**src/rtl/core_pkg.sv**
```systemverilog
// Shared core definitions: FSM state encodings, core_state_o constants and
// the two instruction words the fetch controller recognises.
package core_pkg;

    typedef enum logic [1:0] {
        ST_FETCH   = 2'd0,
        ST_EXECUTE = 2'd1,
        ST_HALT    = 2'd2,
        ST_TRAP    = 2'd3
    } state_e;

    localparam logic INSTRUCTION_FETCH   = 1'b0;
    localparam logic INSTRUCTION_EXECUTE = 1'b1;

    localparam logic [31:0] INSTR_NOP    = 32'h0000_0013;
    localparam logic [31:0] INSTR_EBREAK = 32'h0010_0073;

endpackage

```
**src/rtl/fetch_control_if.sv**
```systemverilog
// Instruction bus between the fetch controller (master) and the program ROM (slave).
// Handshake: none -- the read is combinational; the address is valid and the
// returned word is sampled only while core_state_o is INSTRUCTION_FETCH.
interface fetch_control_if;
    logic [31:0] program_pointer_o;
    logic [31:0] program_instr_i;

    modport master (output program_pointer_o, input program_instr_i);
    modport slave  (input program_pointer_o, output program_instr_i);
endinterface

```
**src/rtl/fetch_control.sv**
```systemverilog
// Two-phase instruction-fetch controller: owns PC, IR, retire counter and the
// FETCH/EXECUTE/HALT FSM. Optional misaligned-branch trap via `FETCH_TRAP_EN.
module fetch_control
    import core_pkg::*;
#(
    parameter logic [31:0] RESET_PC      = 32'h0000_0000,
    parameter logic [31:0] TRAP_VECTOR   = 32'h0000_0100,
    parameter logic [31:0] RETIRED_RESET = 32'h0000_0000
) (
    input  logic                    clk_i,
    input  logic                    rst_i,
    fetch_control_if.master         bus,
    output logic                    core_state_o,
    output logic [31:0]             instr_o,
    output logic                    instr_valid_o,
    input  logic                    stall_i,
    input  logic                    branch_taken_i,
    input  logic [31:0]             branch_target_i,
    output logic                    halted_o,
    output logic                    trap_o,
    output logic [31:0]             retired_o,
    output state_e                  state_dbg_o
);

    state_e      state_q, state_d;
    logic [31:0] pc_q, pc_d;
    logic [31:0] ir_q, ir_d;
    logic [31:0] retired_q, retired_d;

    always_ff @(posedge clk_i) begin
        if (rst_i) begin
            state_q   <= ST_FETCH;
            pc_q      <= RESET_PC;
            ir_q      <= INSTR_NOP;
            retired_q <= RETIRED_RESET;
        end else begin
            state_q   <= state_d;
            pc_q      <= pc_d;
            ir_q      <= ir_d;
            retired_q <= retired_d;
        end
    end

    always_comb begin
        state_d   = state_q;
        pc_d      = pc_q;
        ir_d      = ir_q;
        retired_d = retired_q;
        case (state_q)
            ST_FETCH: begin
                ir_d    = bus.program_instr_i;
                state_d = ST_EXECUTE;
            end
            ST_EXECUTE: begin
                if (!stall_i) begin
                    if (ir_q == INSTR_EBREAK) begin
                        // EBREAK retires but freezes the PC where it sits
                        state_d   = ST_HALT;
                        retired_d = retired_q + 32'd1;
                    end else begin
                        state_d   = ST_FETCH;
                        retired_d = retired_q + 32'd1;
                        pc_d      = branch_taken_i ? (branch_target_i & ~32'h3)
                                                   : pc_q + 32'd4;
`ifdef FETCH_TRAP_EN
                        if (branch_taken_i && (branch_target_i[1:0] != 2'b00)) begin
                            state_d   = ST_TRAP;
                            pc_d      = pc_q;
                            retired_d = retired_q;
                        end
`endif
                    end
                end
            end
`ifdef FETCH_TRAP_EN
            ST_TRAP: begin
                pc_d    = TRAP_VECTOR;
                state_d = ST_FETCH;
            end
`endif
            default: begin
                state_d = state_q;
            end
        endcase
    end

    assign bus.program_pointer_o = pc_q;
    assign instr_o               = ir_q;
    assign retired_o             = retired_q;
    assign state_dbg_o           = state_q;
    assign core_state_o          = (state_q == ST_FETCH) ? INSTRUCTION_FETCH
                                                         : INSTRUCTION_EXECUTE;
    assign instr_valid_o         = (state_q == ST_EXECUTE);
    assign halted_o              = (state_q == ST_HALT);
`ifdef FETCH_TRAP_EN
    assign trap_o                = (state_q == ST_TRAP);
`else
    assign trap_o                = 1'b0;
`endif

endmodule

```
**src/flat_wrapper.sv**
```systemverilog
// flat-port wrapper written by rule: the top's interface ports become plain ports
module fetch_control_flat import core_pkg::*;
#(
    parameter logic [31:0] RESET_PC      = 32'h0000_0000,
    parameter logic [31:0] TRAP_VECTOR   = 32'h0000_0100,
    parameter logic [31:0] RETIRED_RESET = 32'h0000_0000
)
  (clk_i, rst_i, core_state_o, instr_o, instr_valid_o, stall_i, branch_taken_i, branch_target_i, halted_o, trap_o, retired_o, state_dbg_o, bus_program_pointer_o, bus_program_instr_i);
  fetch_control_if bus_i ();
  input  logic clk_i;
  input  logic rst_i;
  output logic core_state_o;
  output logic [31:0] instr_o;
  output logic instr_valid_o;
  input  logic stall_i;
  input  logic branch_taken_i;
  input  logic [31:0] branch_target_i;
  output logic halted_o;
  output logic trap_o;
  output logic [31:0] retired_o;
  output state_e state_dbg_o;
  output wire logic [$bits(bus_i.program_pointer_o)-1:0] bus_program_pointer_o;
  input wire logic [$bits(bus_i.program_instr_i)-1:0] bus_program_instr_i;
  assign bus_program_pointer_o = bus_i.program_pointer_o;
  assign bus_i.program_instr_i = bus_program_instr_i;
  fetch_control #(.RESET_PC(RESET_PC), .TRAP_VECTOR(TRAP_VECTOR), .RETIRED_RESET(RETIRED_RESET)) u_core (.clk_i(clk_i), .rst_i(rst_i), .bus(bus_i), .core_state_o(core_state_o), .instr_o(instr_o), .instr_valid_o(instr_valid_o), .stall_i(stall_i), .branch_taken_i(branch_taken_i), .branch_target_i(branch_target_i), .halted_o(halted_o), .trap_o(trap_o), .retired_o(retired_o), .state_dbg_o(state_dbg_o));
endmodule
```
**config.mk**
```make
export PLATFORM = ihp-sg13g2
export DESIGN_NAME = fetch_control_flat
export DESIGN_NICKNAME = d
export VERILOG_FILES = /design/src/rtl/core_pkg.sv /design/src/rtl/fetch_control_if.sv /design/src/rtl/fetch_control.sv /design/src/flat_wrapper.sv
export SDC_FILE = /design/constraint.sdc
export NUM_CORES = 1
export LEC_CHECK = 0
export CAP_MARGIN = 10
export CORE_MARGIN = 35
export CORE_UTILIZATION = 55
export DETAILED_ROUTE_END_ITERATION = 10
export DONT_BUFFER_PORTS = 1
export GPL_TIMING_DRIVEN = 0
export PLACE_DENSITY = 0.73
export SETUP_SLACK_MARGIN = 0.02
export SLEW_MARGIN = 25
export SYNTH_ARGS = -nofsm -noshare
export SYNTH_HDL_FRONTEND = slang
export SYNTH_SLANG_ARGS = --single-unit
```
**constraint.sdc**
```tcl
create_clock -name clk_i -period 3.5 [get_ports clk_i]
set_input_delay 0.525 -clock clk_i [delete_from_list [all_inputs] [get_ports clk_i]]
set_output_delay 0.525 -clock clk_i [all_outputs]
set_load 0.03 [all_outputs]
```
==> impl_metrics.toml, run 1 <==
[route]
dr.pass1.iters = 5
wl_metal3_um = 10580
ant_nets = 0
drt_iter0_markers = 430
drt_wl_total_um = 24260
vias = 4676
drc = 0
via_per_inst = 6.153
routed-wl-metal4_um = 778
metal2_length_um = 12860
wl_per_cell_um = 31.93

[placed_design]
place.gp.congestion = 0.5665
port_buffers = 0
placed_area_um2 = 10440
place_hpwl_um = 20220

[finish]
finalInstanceArea_um2 = 10830
fillers = 846
layout_common_cells = "dfrbpq_1, tiehi, nand2_1, a21oi_1, buf_1"
antenna_cells = 0
area_delta_synth_final_pct = 14.15
fin_nets = 830
drive_above_1_share_pct = 4.737

[sta]
setup_viol = 0
drv_fanout = 1
max_freq_ghz = 0.4777
finalSetupTns_ns = 0
finalCritPeriodShare_pct = 59.81
rsz0062_at_grt = "no"
fin_skew_ns = 0.004276
slew_viol_final = 0
min_period_ns = 2.093
tightest_slew_ns = 0.4036
finalHoldViolCount = 0
relSlewSlack_pct = 83.90

[clocking]
htree_levels = 4
cts_hold_buf = 0
numCtsBuffers = 17
cts.sinks = 96
clockBufferDepth = 2
postCtsSetupRepairBufs = 0
clk_pin_slew_worst_paths_ns = 0.04
clockRootBuffer = "buf_4"
cts_tree = "done"
clock_latency_ns = 0.33
cts_resized = 0

[yosys]
synthMuxAreaShare_pct = 0.5736
syn_area_um2 = 9489
synth_compound_area_share_pct = 13.00
avgSynthCellArea_um2 = 15.51
synth_comb_area_leader = "simple AND/OR/NAND/NOR gates"
synth-simple-area-share_pct = 26.08
synth_xor_area_share_pct = 4.895
ys_seq_area_share_pct = 49.56
ys_ff_latch = 96
yosys.cell_types.count = 33
syn_inst = 612
yosys_warnings = 1

[critical_path]
worstSetupStartpointType = "flip-flop"
required_ns = 3.70
crit_arrival_ns = 2.30
critPathMaxFanout = 8
cp-end-kind = "flip-flop"
critPathKind = "flip-flop to flip-flop"

[hold_path]
hp-class = "primary input to flip-flop"

[power]
ir_worst_vdd_v = 0.004406
power_per_cell_area_nw_per_um2 = 215.0
p_leak_nw = 424.9
finalPower_mw = 2.328

[floorplan]
dieArea_um2 = 40540
die_w_um = 201.4
initial_core_util_pct = 56.35
ios = 170
die-height_um = 201.4
rows = 34
core_area_um2 = 16840
taps = 0

[global_route]
grt_pass1_wl_um = 35530
grt-ovfl-total = 0
antenna_found_initial = 0
grtUsageTotal_pct = 7.979
grt_max_degree = 17
grt_pass1_vias = 4572

[status]
violations = "max-fanout violations"
status = "complete, but fails checks"

[flow_run]
maxCapViolCount = 0
[through the flow]
step           worst slack [ns]  instances  hold slack, ns  util [%]
2_1_floorplan             1.932        709          0.3746         -
3_3_place_gp              1.716        709          0.4066     60.53
3_5_place_dp              1.423        743          0.4032     61.99
4_1_cts                   1.412        760          0.2791     64.32
5_1_grt                   1.270        760          0.2708     64.32
6_report                  1.407        760          0.2958     64.32
[synthesized netlist by cell type]
master	count	area [µm²]
a21o_1	1	12.70
a21oi_1	73	662.3
a221oi_1	1	14.52
a22oi_1	15	162.7
and2_1	18	163.3
and3_1	5	63.50
and4_1	6	87.09
buf_1	32	232.2
buf_16	1	45.36
buf_2	8	72.58
buf_4	5	72.58
buf_8	1	23.59
dfrbpq_1	96	4703
inv_1	18	97.98
mux2_1	3	54.43
nand2_1	81	587.9
nand2b_1	21	190.5
nand3_1	17	154.2
nand4_1	19	206.8
nor2_1	64	464.5
nor2b_1	7	63.50
nor3_1	18	163.3
nor4_1	13	141.5
nor4_2	3	65.32
o21ai_1	42	381.0
or2_1	4	36.29
or3_1	1	12.70
or4_1	4	58.06
or4_2	1	16.33
tiehi	1	7.258
tielo	1	7.258
xnor2_1	8	116.1
xor2_1	24	348.4
[flip-flops by register name, summed over array words and instances, names as in the netlist]
| signal | flops |
|---|---|
| u_core.bus.program_pointer_o | 30 |
| u_core.retired_o | 32 |
| u_core.state_dbg_o | 2 |
| u_core.instr_o | 32 |
[worst max-delay path, cell delays in order, from the launching register on]
cell      delay, ns
dfrbpq_1       0.26
or4_1          0.24
nor4_1         0.20
nand4_1        0.29
nand2_1        0.10
buf_2          0.10
buf_1          0.19
buf_2          0.16
buf_1          0.22
o21ai_1        0.12
a21oi_1        0.09
[path summary, 6_finish.rpt]
check                                             from  slack [ns]                                to  cells past startpoint
worst min-delay path            bus_program_instr_i[2]        0.30                 u_core.instr_o[2]                      2
worst min register to register      u_core.instr_o[18]        0.41                u_core.instr_o[18]                      2
worst max register to register      u_core.instr_o[14]        1.41  u_core.bus.program_pointer_o[30]                     10
worst max-delay path                u_core.instr_o[14]        1.41  u_core.bus.program_pointer_o[30]                     10
[layout make-up]
class                      instances  area [µm²]  share of cell area [%]
clock buffer                      17       391.9                   3.618
tie                               99       718.5                   6.633
multi-input combinational        449        4228                   39.03
timing repair buffer              34       246.8                   2.278
buffer                            47       446.3                   4.121
inverter                          18       97.98                  0.9045
sequential                        96        4703                   43.42
[per-layer routing]
metal / GRT usage, % / vias to the layer above / share of wire [%]
Metal1: - / 2367 / -
Metal2: 20.43 / 2151 / 53
Metal3: 12.35 / 153 / 44
Metal4: 0 / 5 / 3.2
Metal5: 0 / - / 0.22
[logic make-up (layout without fill, tap and decap cells)]
family	count (synthesis)	in the layout
xor+xnor	32	32
compound gates	132	132
mux	3	3
buf+inv	65	116
other cells	2	99
flops	96	96
simple gates	282	282
[power breakdown]
group | internal [mW] | switching (mW)
clock network | 0.344 | 0.262
logic | 0.0493 | 0.0853
registers | 1.52 | 0.0648
Note: power is estimated with default switching activity, not from simulation.
==> run 2, diff against run 1 <==
Settings changed: PLACE_DENSITY 0.73 to 0.76.
Clock period 3.5 ns to 1.7 ns, I/O delays scaled along.
==> run 2 against run 1 <==
  * The flow still finishes with violations (max-fanout violations)
  * Final area grew 3.0%
  * Largest cell class unchanged
  * Clock skew is essentially flat
  * Die area is the same
  * Power grew 110%
  * Combinational power grew 120%
  * First-iteration DRC count shrank 19%
  * Clock power grew 110%
  * Utilization grew 1.9 points
  * Wire length grew 2.5%
==> impl_metrics.toml, run 2 (same netlist as run 1, synthesis figures left out) <==
[status]
status = "complete, but fails checks"
violations = "max-fanout violations"

[floorplan]
taps = 0
initial_core_util_pct = 56.35
die-height_um = 201.4
dieArea_um2 = 40540
die_w_um = 201.4
rows = 34
core_area_um2 = 16840
ios = 170

[global_route]
grt_max_degree = 17
metal2_usage_pct = 20.32
antenna_found_initial = 0
grt.busiest_layer = "Metal2"
use_metal4_pct = 0.08776
grtUsageTotal_pct = 8.062
grtUsagemetal3_pct = 12.66
grt_pass1_wl_um = 35860
grt_pass1_vias = 4594
grt-ovfl-total = 0

[flow_run]
maxCapViolCount = 0

[sta]
fin_ws_ns = 0.08327
min_period_ns = 1.617
finalSetupTns_ns = 0
finalCritPeriodShare_pct = 95.10
fin_skew_ns = 0.003889
slew_viol_final = 0
setup_viol = 0
hold_slack_ns = 0.03123
rsz0062_at_grt = "no"
relSlewSlack_pct = 84.80
drv_fanout = 1
max_freq_ghz = 0.6185
finalHoldViolCount = 0
tightest_slew_ns = 0.3810

[power]
p_leak_nw = 410.0
finalPower_mw = 4.828
ir_worst_vdd_v = 0.004929
power_per_cell_area_nw_per_um2 = 432.7

[finish]
fin_nets = 846
utilization_pct = 66.25
drive_above_1_share_pct = 9.794
layout_common_cells = "tiehi, nand2_1, a21oi_1, dfrbpq_1, buf_1"
final_common_cell = "tiehi"
antenna_cells = 0
fillers = 834
area_delta_synth_final_pct = 17.57

[placed_design]
place_ws_ns = -0.4187
port_buffers = 0
place.gp.congestion = 0.5649
place_hpwl_um = 20270

[critical_path]
critPathMaxFanout = 7
worstSetupStartpointType = "flip-flop"
required_ns = 1.90
cp-end-kind = "flip-flop"
crit_arrival_ns = 1.82
critPathKind = "flip-flop to flip-flop"

[clocking]
clockRootBuffer = "buf_4"
clockBufferDepth = 2
cts_tree = "done"
numCtsBuffers = 17
cts.sinks = 96
htree_levels = 4
cts_hold_buf = 0
clock_latency_ns = 0.33
clk_pin_slew_worst_paths_ns = 0.04

[route]
wl_per_cell_um = 32.06
metal2_length_um = 12900
dr.pass1.iters = 5
vias = 4806
drt_iter0_markers = 349
drc = 0
ant_nets = 0
drt_wl_total_um = 24880
wl_metal3_um = 10940
routed-wl-metal4_um = 1023
via_per_inst = 6.193

[hold_path]
hp-class = "primary input to flip-flop"
==> run 2: cell types whose count changed in the layout (fill, tap and decap cells not counted), sizes merged <==
cell  before  now
buf       98  114
==> run 2: critical path, stage by stage (launching register included) <==
cell and delay, ns:
dfrbpq_2 0.25, buf_8 0.11, and4_1 0.19, nand4_1 0.13
buf_1 0.15, nor4_1 0.34, a22oi_1 0.13, nand2b_1 0.11
a21oi_1 0.08
==> run 2: cell type report <==
class / instances / area [µm²] / share of cell area (%)
Buffer: 46 / 468.1 / 4.196
Inverter: 18 / 97.98 / 0.8782
Multi-Input combinational cell: 449 / 4266 / 38.23
Tie cell: 99 / 718.5 / 6.440
Timing Repair Buffer: 51 / 468.1 / 4.196
Sequential cell: 96 / 4746 / 42.54
Clock buffer: 17 / 391.9 / 3.513
==> run 2: worst paths after layout <==
check | slack [ns] | endpoint | from | cells past startpoint
worst min register to register | 0.37 | u_core.state_dbg_o[1] | u_core.state_dbg_o[1] | 2
worst min-delay path | 0.03 | u_core.instr_o[12] | bus_program_instr_i[12] | 2
worst max register to register | 0.08 | u_core.bus.program_pointer_o[20] | u_core.bus.program_pointer_o[3] | 8
worst max-delay path | 0.08 | u_core.bus.program_pointer_o[20] | u_core.bus.program_pointer_o[3] | 8
==> run 2: what timing repair did <==
| action | CTS | global route |
|---|---|---|
| setup endpoints to repair | 37 | 28 |
| setup buffers | 13 | 4 |
| gates resized for setup | 28 | 21 |
| pin swaps | 5 | 10 |
==> run 2: metal layers <==
metal   up-vias  share of wire [%]
Metal5        -              0.048
Metal4        4                4.1
Metal3      180                 44
Metal2     2216                 52
Metal1     2406                  -
==> run 2: stage by stage <==
stage | instances | cell area [µm²]
final | 776 | 11160
after CTS | 773 | 11020
after global placement | 709 | 10190
after global routing | 776 | 11160
after detailed placement | 743 | 10440
after floorplan | 709 | 10190
==> run 2: report_power, final <==
group          switching, mW  internal [mW]
Clock                  0.546          0.709
Sequential             0.134           3.14
Combinational          0.179          0.116
==> run 3, diff against run 2 <==
Settings changed: MAX_ROUTING_LAYER from default to Metal4.
==> run 3 against run 2 <==
  * The flow still finishes with violations (max-fanout violations)
  * Via count rose by 0.37%
  * Count of clock-buffer cells in the layout did not move
  * Critical path depth did not move
  * Critical endpoint unchanged
  * Non-clock buffer count did not move
==> impl_metrics.toml, run 3 (same netlist as run 1, synthesis figures left out) <==
[status]
status = "complete, but fails checks"
violations = "max-fanout violations"

[floorplan]
die_w_um = 201.4
rows = 34
taps = 0
core_area_um2 = 16840
dieArea_um2 = 40540
ios = 170
initial_core_util_pct = 56.35
die-height_um = 201.4

[global_route]
grt_pass1_vias = 4638
grt_pass1_wl_um = 35910
grt_max_degree = 17
antenna_found_initial = 0
grt-ovfl-total = 0
grtUsageTotal_pct = 11.16

[sta]
finalHoldViolCount = 0
setup_viol = 0
slew_viol_final = 0
drv_fanout = 1
min_period_ns = 1.627
relSlewSlack_pct = 84.80
finalCritPeriodShare_pct = 95.71
tightest_slew_ns = 0.3811
fin_skew_ns = 0.005205
rsz0062_at_grt = "yes"
max_freq_ghz = 0.6146

[placed_design]
place_hpwl_um = 20270
place.gp.congestion = 0.7054
placed_area_um2 = 10440
port_buffers = 0

[finish]
finalInstanceArea_um2 = 11150
fin_nets = 846
antenna_cells = 0
area_delta_synth_final_pct = 17.46
fillers = 834
drive_above_1_share_pct = 9.665
final_common_cell = "tiehi"
utilization_pct = 66.18
layout_common_cells = "tiehi, nand2_1, a21oi_1, dfrbpq_1, buf_1"

[critical_path]
cp_top_family = "simple AND/OR/NAND/NOR gates"
crit_arrival_ns = 1.83
worstSetupStartpointType = "flip-flop"
required_ns = 1.91
critPathKind = "flip-flop to flip-flop"
path_cells = "buf_8 -> and4_1 -> nand4_1 -> buf_1 -> nor4_1 -> a22oi_1 -> nand2b_1 -> a21oi_1"
critPathMaxFanout = 7
critPathSlowestCell = "nor4_1"
cp-end-kind = "flip-flop"
path_buf_inv = 2
slowest_delay_ns = 0.35

[power]
power_per_cell_area_nw_per_um2 = 433.2
switching_power_mw = 0.8617
intPower_mw = 3.967
seq_power_share_pct = 67.9
p_leak_nw = 410.4
combPwrFrac_pct = 6.1
finalPower_mw = 4.829
p_clk_share_pct = 26.0
ir_worst_vdd_v = 0.004940
swShare_pct = 17.85

[clocking]
cts_tree = "done"
clockBufferDepth = 2
clock_latency_ns = 0.33
cts.sinks = 96
clk_pin_slew_worst_paths_ns = 0.04
htree_levels = 4
clockRootBuffer = "buf_4"
numCtsBuffers = 17

[route]
wl_metal3_um = 10900
routed-wl-metal4_um = 1037
ant_nets = 0
metal2_length_um = 12990
vias = 4824
drt_iter0_markers = 328
drc = 0
wl_per_cell_um = 32.13
drt_wl_total_um = 24930
dr.pass1.iters = 5
via_per_inst = 6.216

[hold_path]
hp-class = "primary input to flip-flop"

[flow_run]
maxCapViolCount = 0
run 3: changes by cell type in the layout (fill, tap and decap cells not counted):
cell,change
dfrbpq_1,+1
buf_4,+1
dfrbpq_2,-1
buf_8,-1
run 3: worst register-to-register path, stage delays in order (launching register included):
cell	delay (ns)
dfrbpq_2	0.25
buf_8	0.11
and4_1	0.19
nand4_1	0.14
buf_1	0.14
nor4_1	0.35
a22oi_1	0.13
nand2b_1	0.11
a21oi_1	0.08
run 3: stage by stage:
stage	cells	hold WS (ns)	setup TNS [ns]	setup slack, ns
finish	776	0.03094	0	0.07301
global route	776	0.002353	0	0.01359
CTS	773	0.01454	0	0.02380
detailed placement	743	0.3672	-9.001	-0.4187
global placement	709	0.3639	-0.7517	-0.1096
floorplan	709	0.3608	0	0.2109
run 3: path summary, 6_finish.rpt:
path                                                       from                               end  slack (ns)  depth (start not counted)
worst min register to register            u_core.state_dbg_o[1]             u_core.state_dbg_o[1]        0.37                          2
worst max register to register  u_core.bus.program_pointer_o[3]  u_core.bus.program_pointer_o[20]        0.07                          8
worst min-delay path                    bus_program_instr_i[12]                u_core.instr_o[12]        0.03                          2
worst max-delay path            u_core.bus.program_pointer_o[3]  u_core.bus.program_pointer_o[20]        0.07                          8
run 3: area by class of cell:
cell class	count	area (µm²)	share of cell area, %
sequential	96	4745	42.57
clock buffer	17	391.9	3.516
buffer	46	459.0	4.118
inverter	18	97.98	0.8790
tie	99	718.5	6.446
timing repair buffer	51	468.1	4.200
multi-input combinational	449	4266	38.27
run 3: timing repair:
action	in CTS	in global routing
pin swaps	5	11
setup buffers	13	4
setup endpoints to repair	37	28
resized for setup	28	19
hold buffers	0	0
run 3: power groups by stage:
stage	sequential [mW]	combinational [mW]	clock, mW
after floorplan	3.27	0.200	0
after global placement	3.30	0.243	0
after detailed placement	3.30	0.270	0
after CTS	3.28	0.277	1.28
after global routing	3.29	0.328	1.36
final	3.28	0.295	1.26
run 3: per-layer routing:
layer,global-route usage [%],up-vias,share of wire [%]
Metal1,-,2403,-
Metal3,12.61,185,44
Metal2,20.38,2236,52
Metal5,-,-,0
Metal4,0.08776,0,4.2
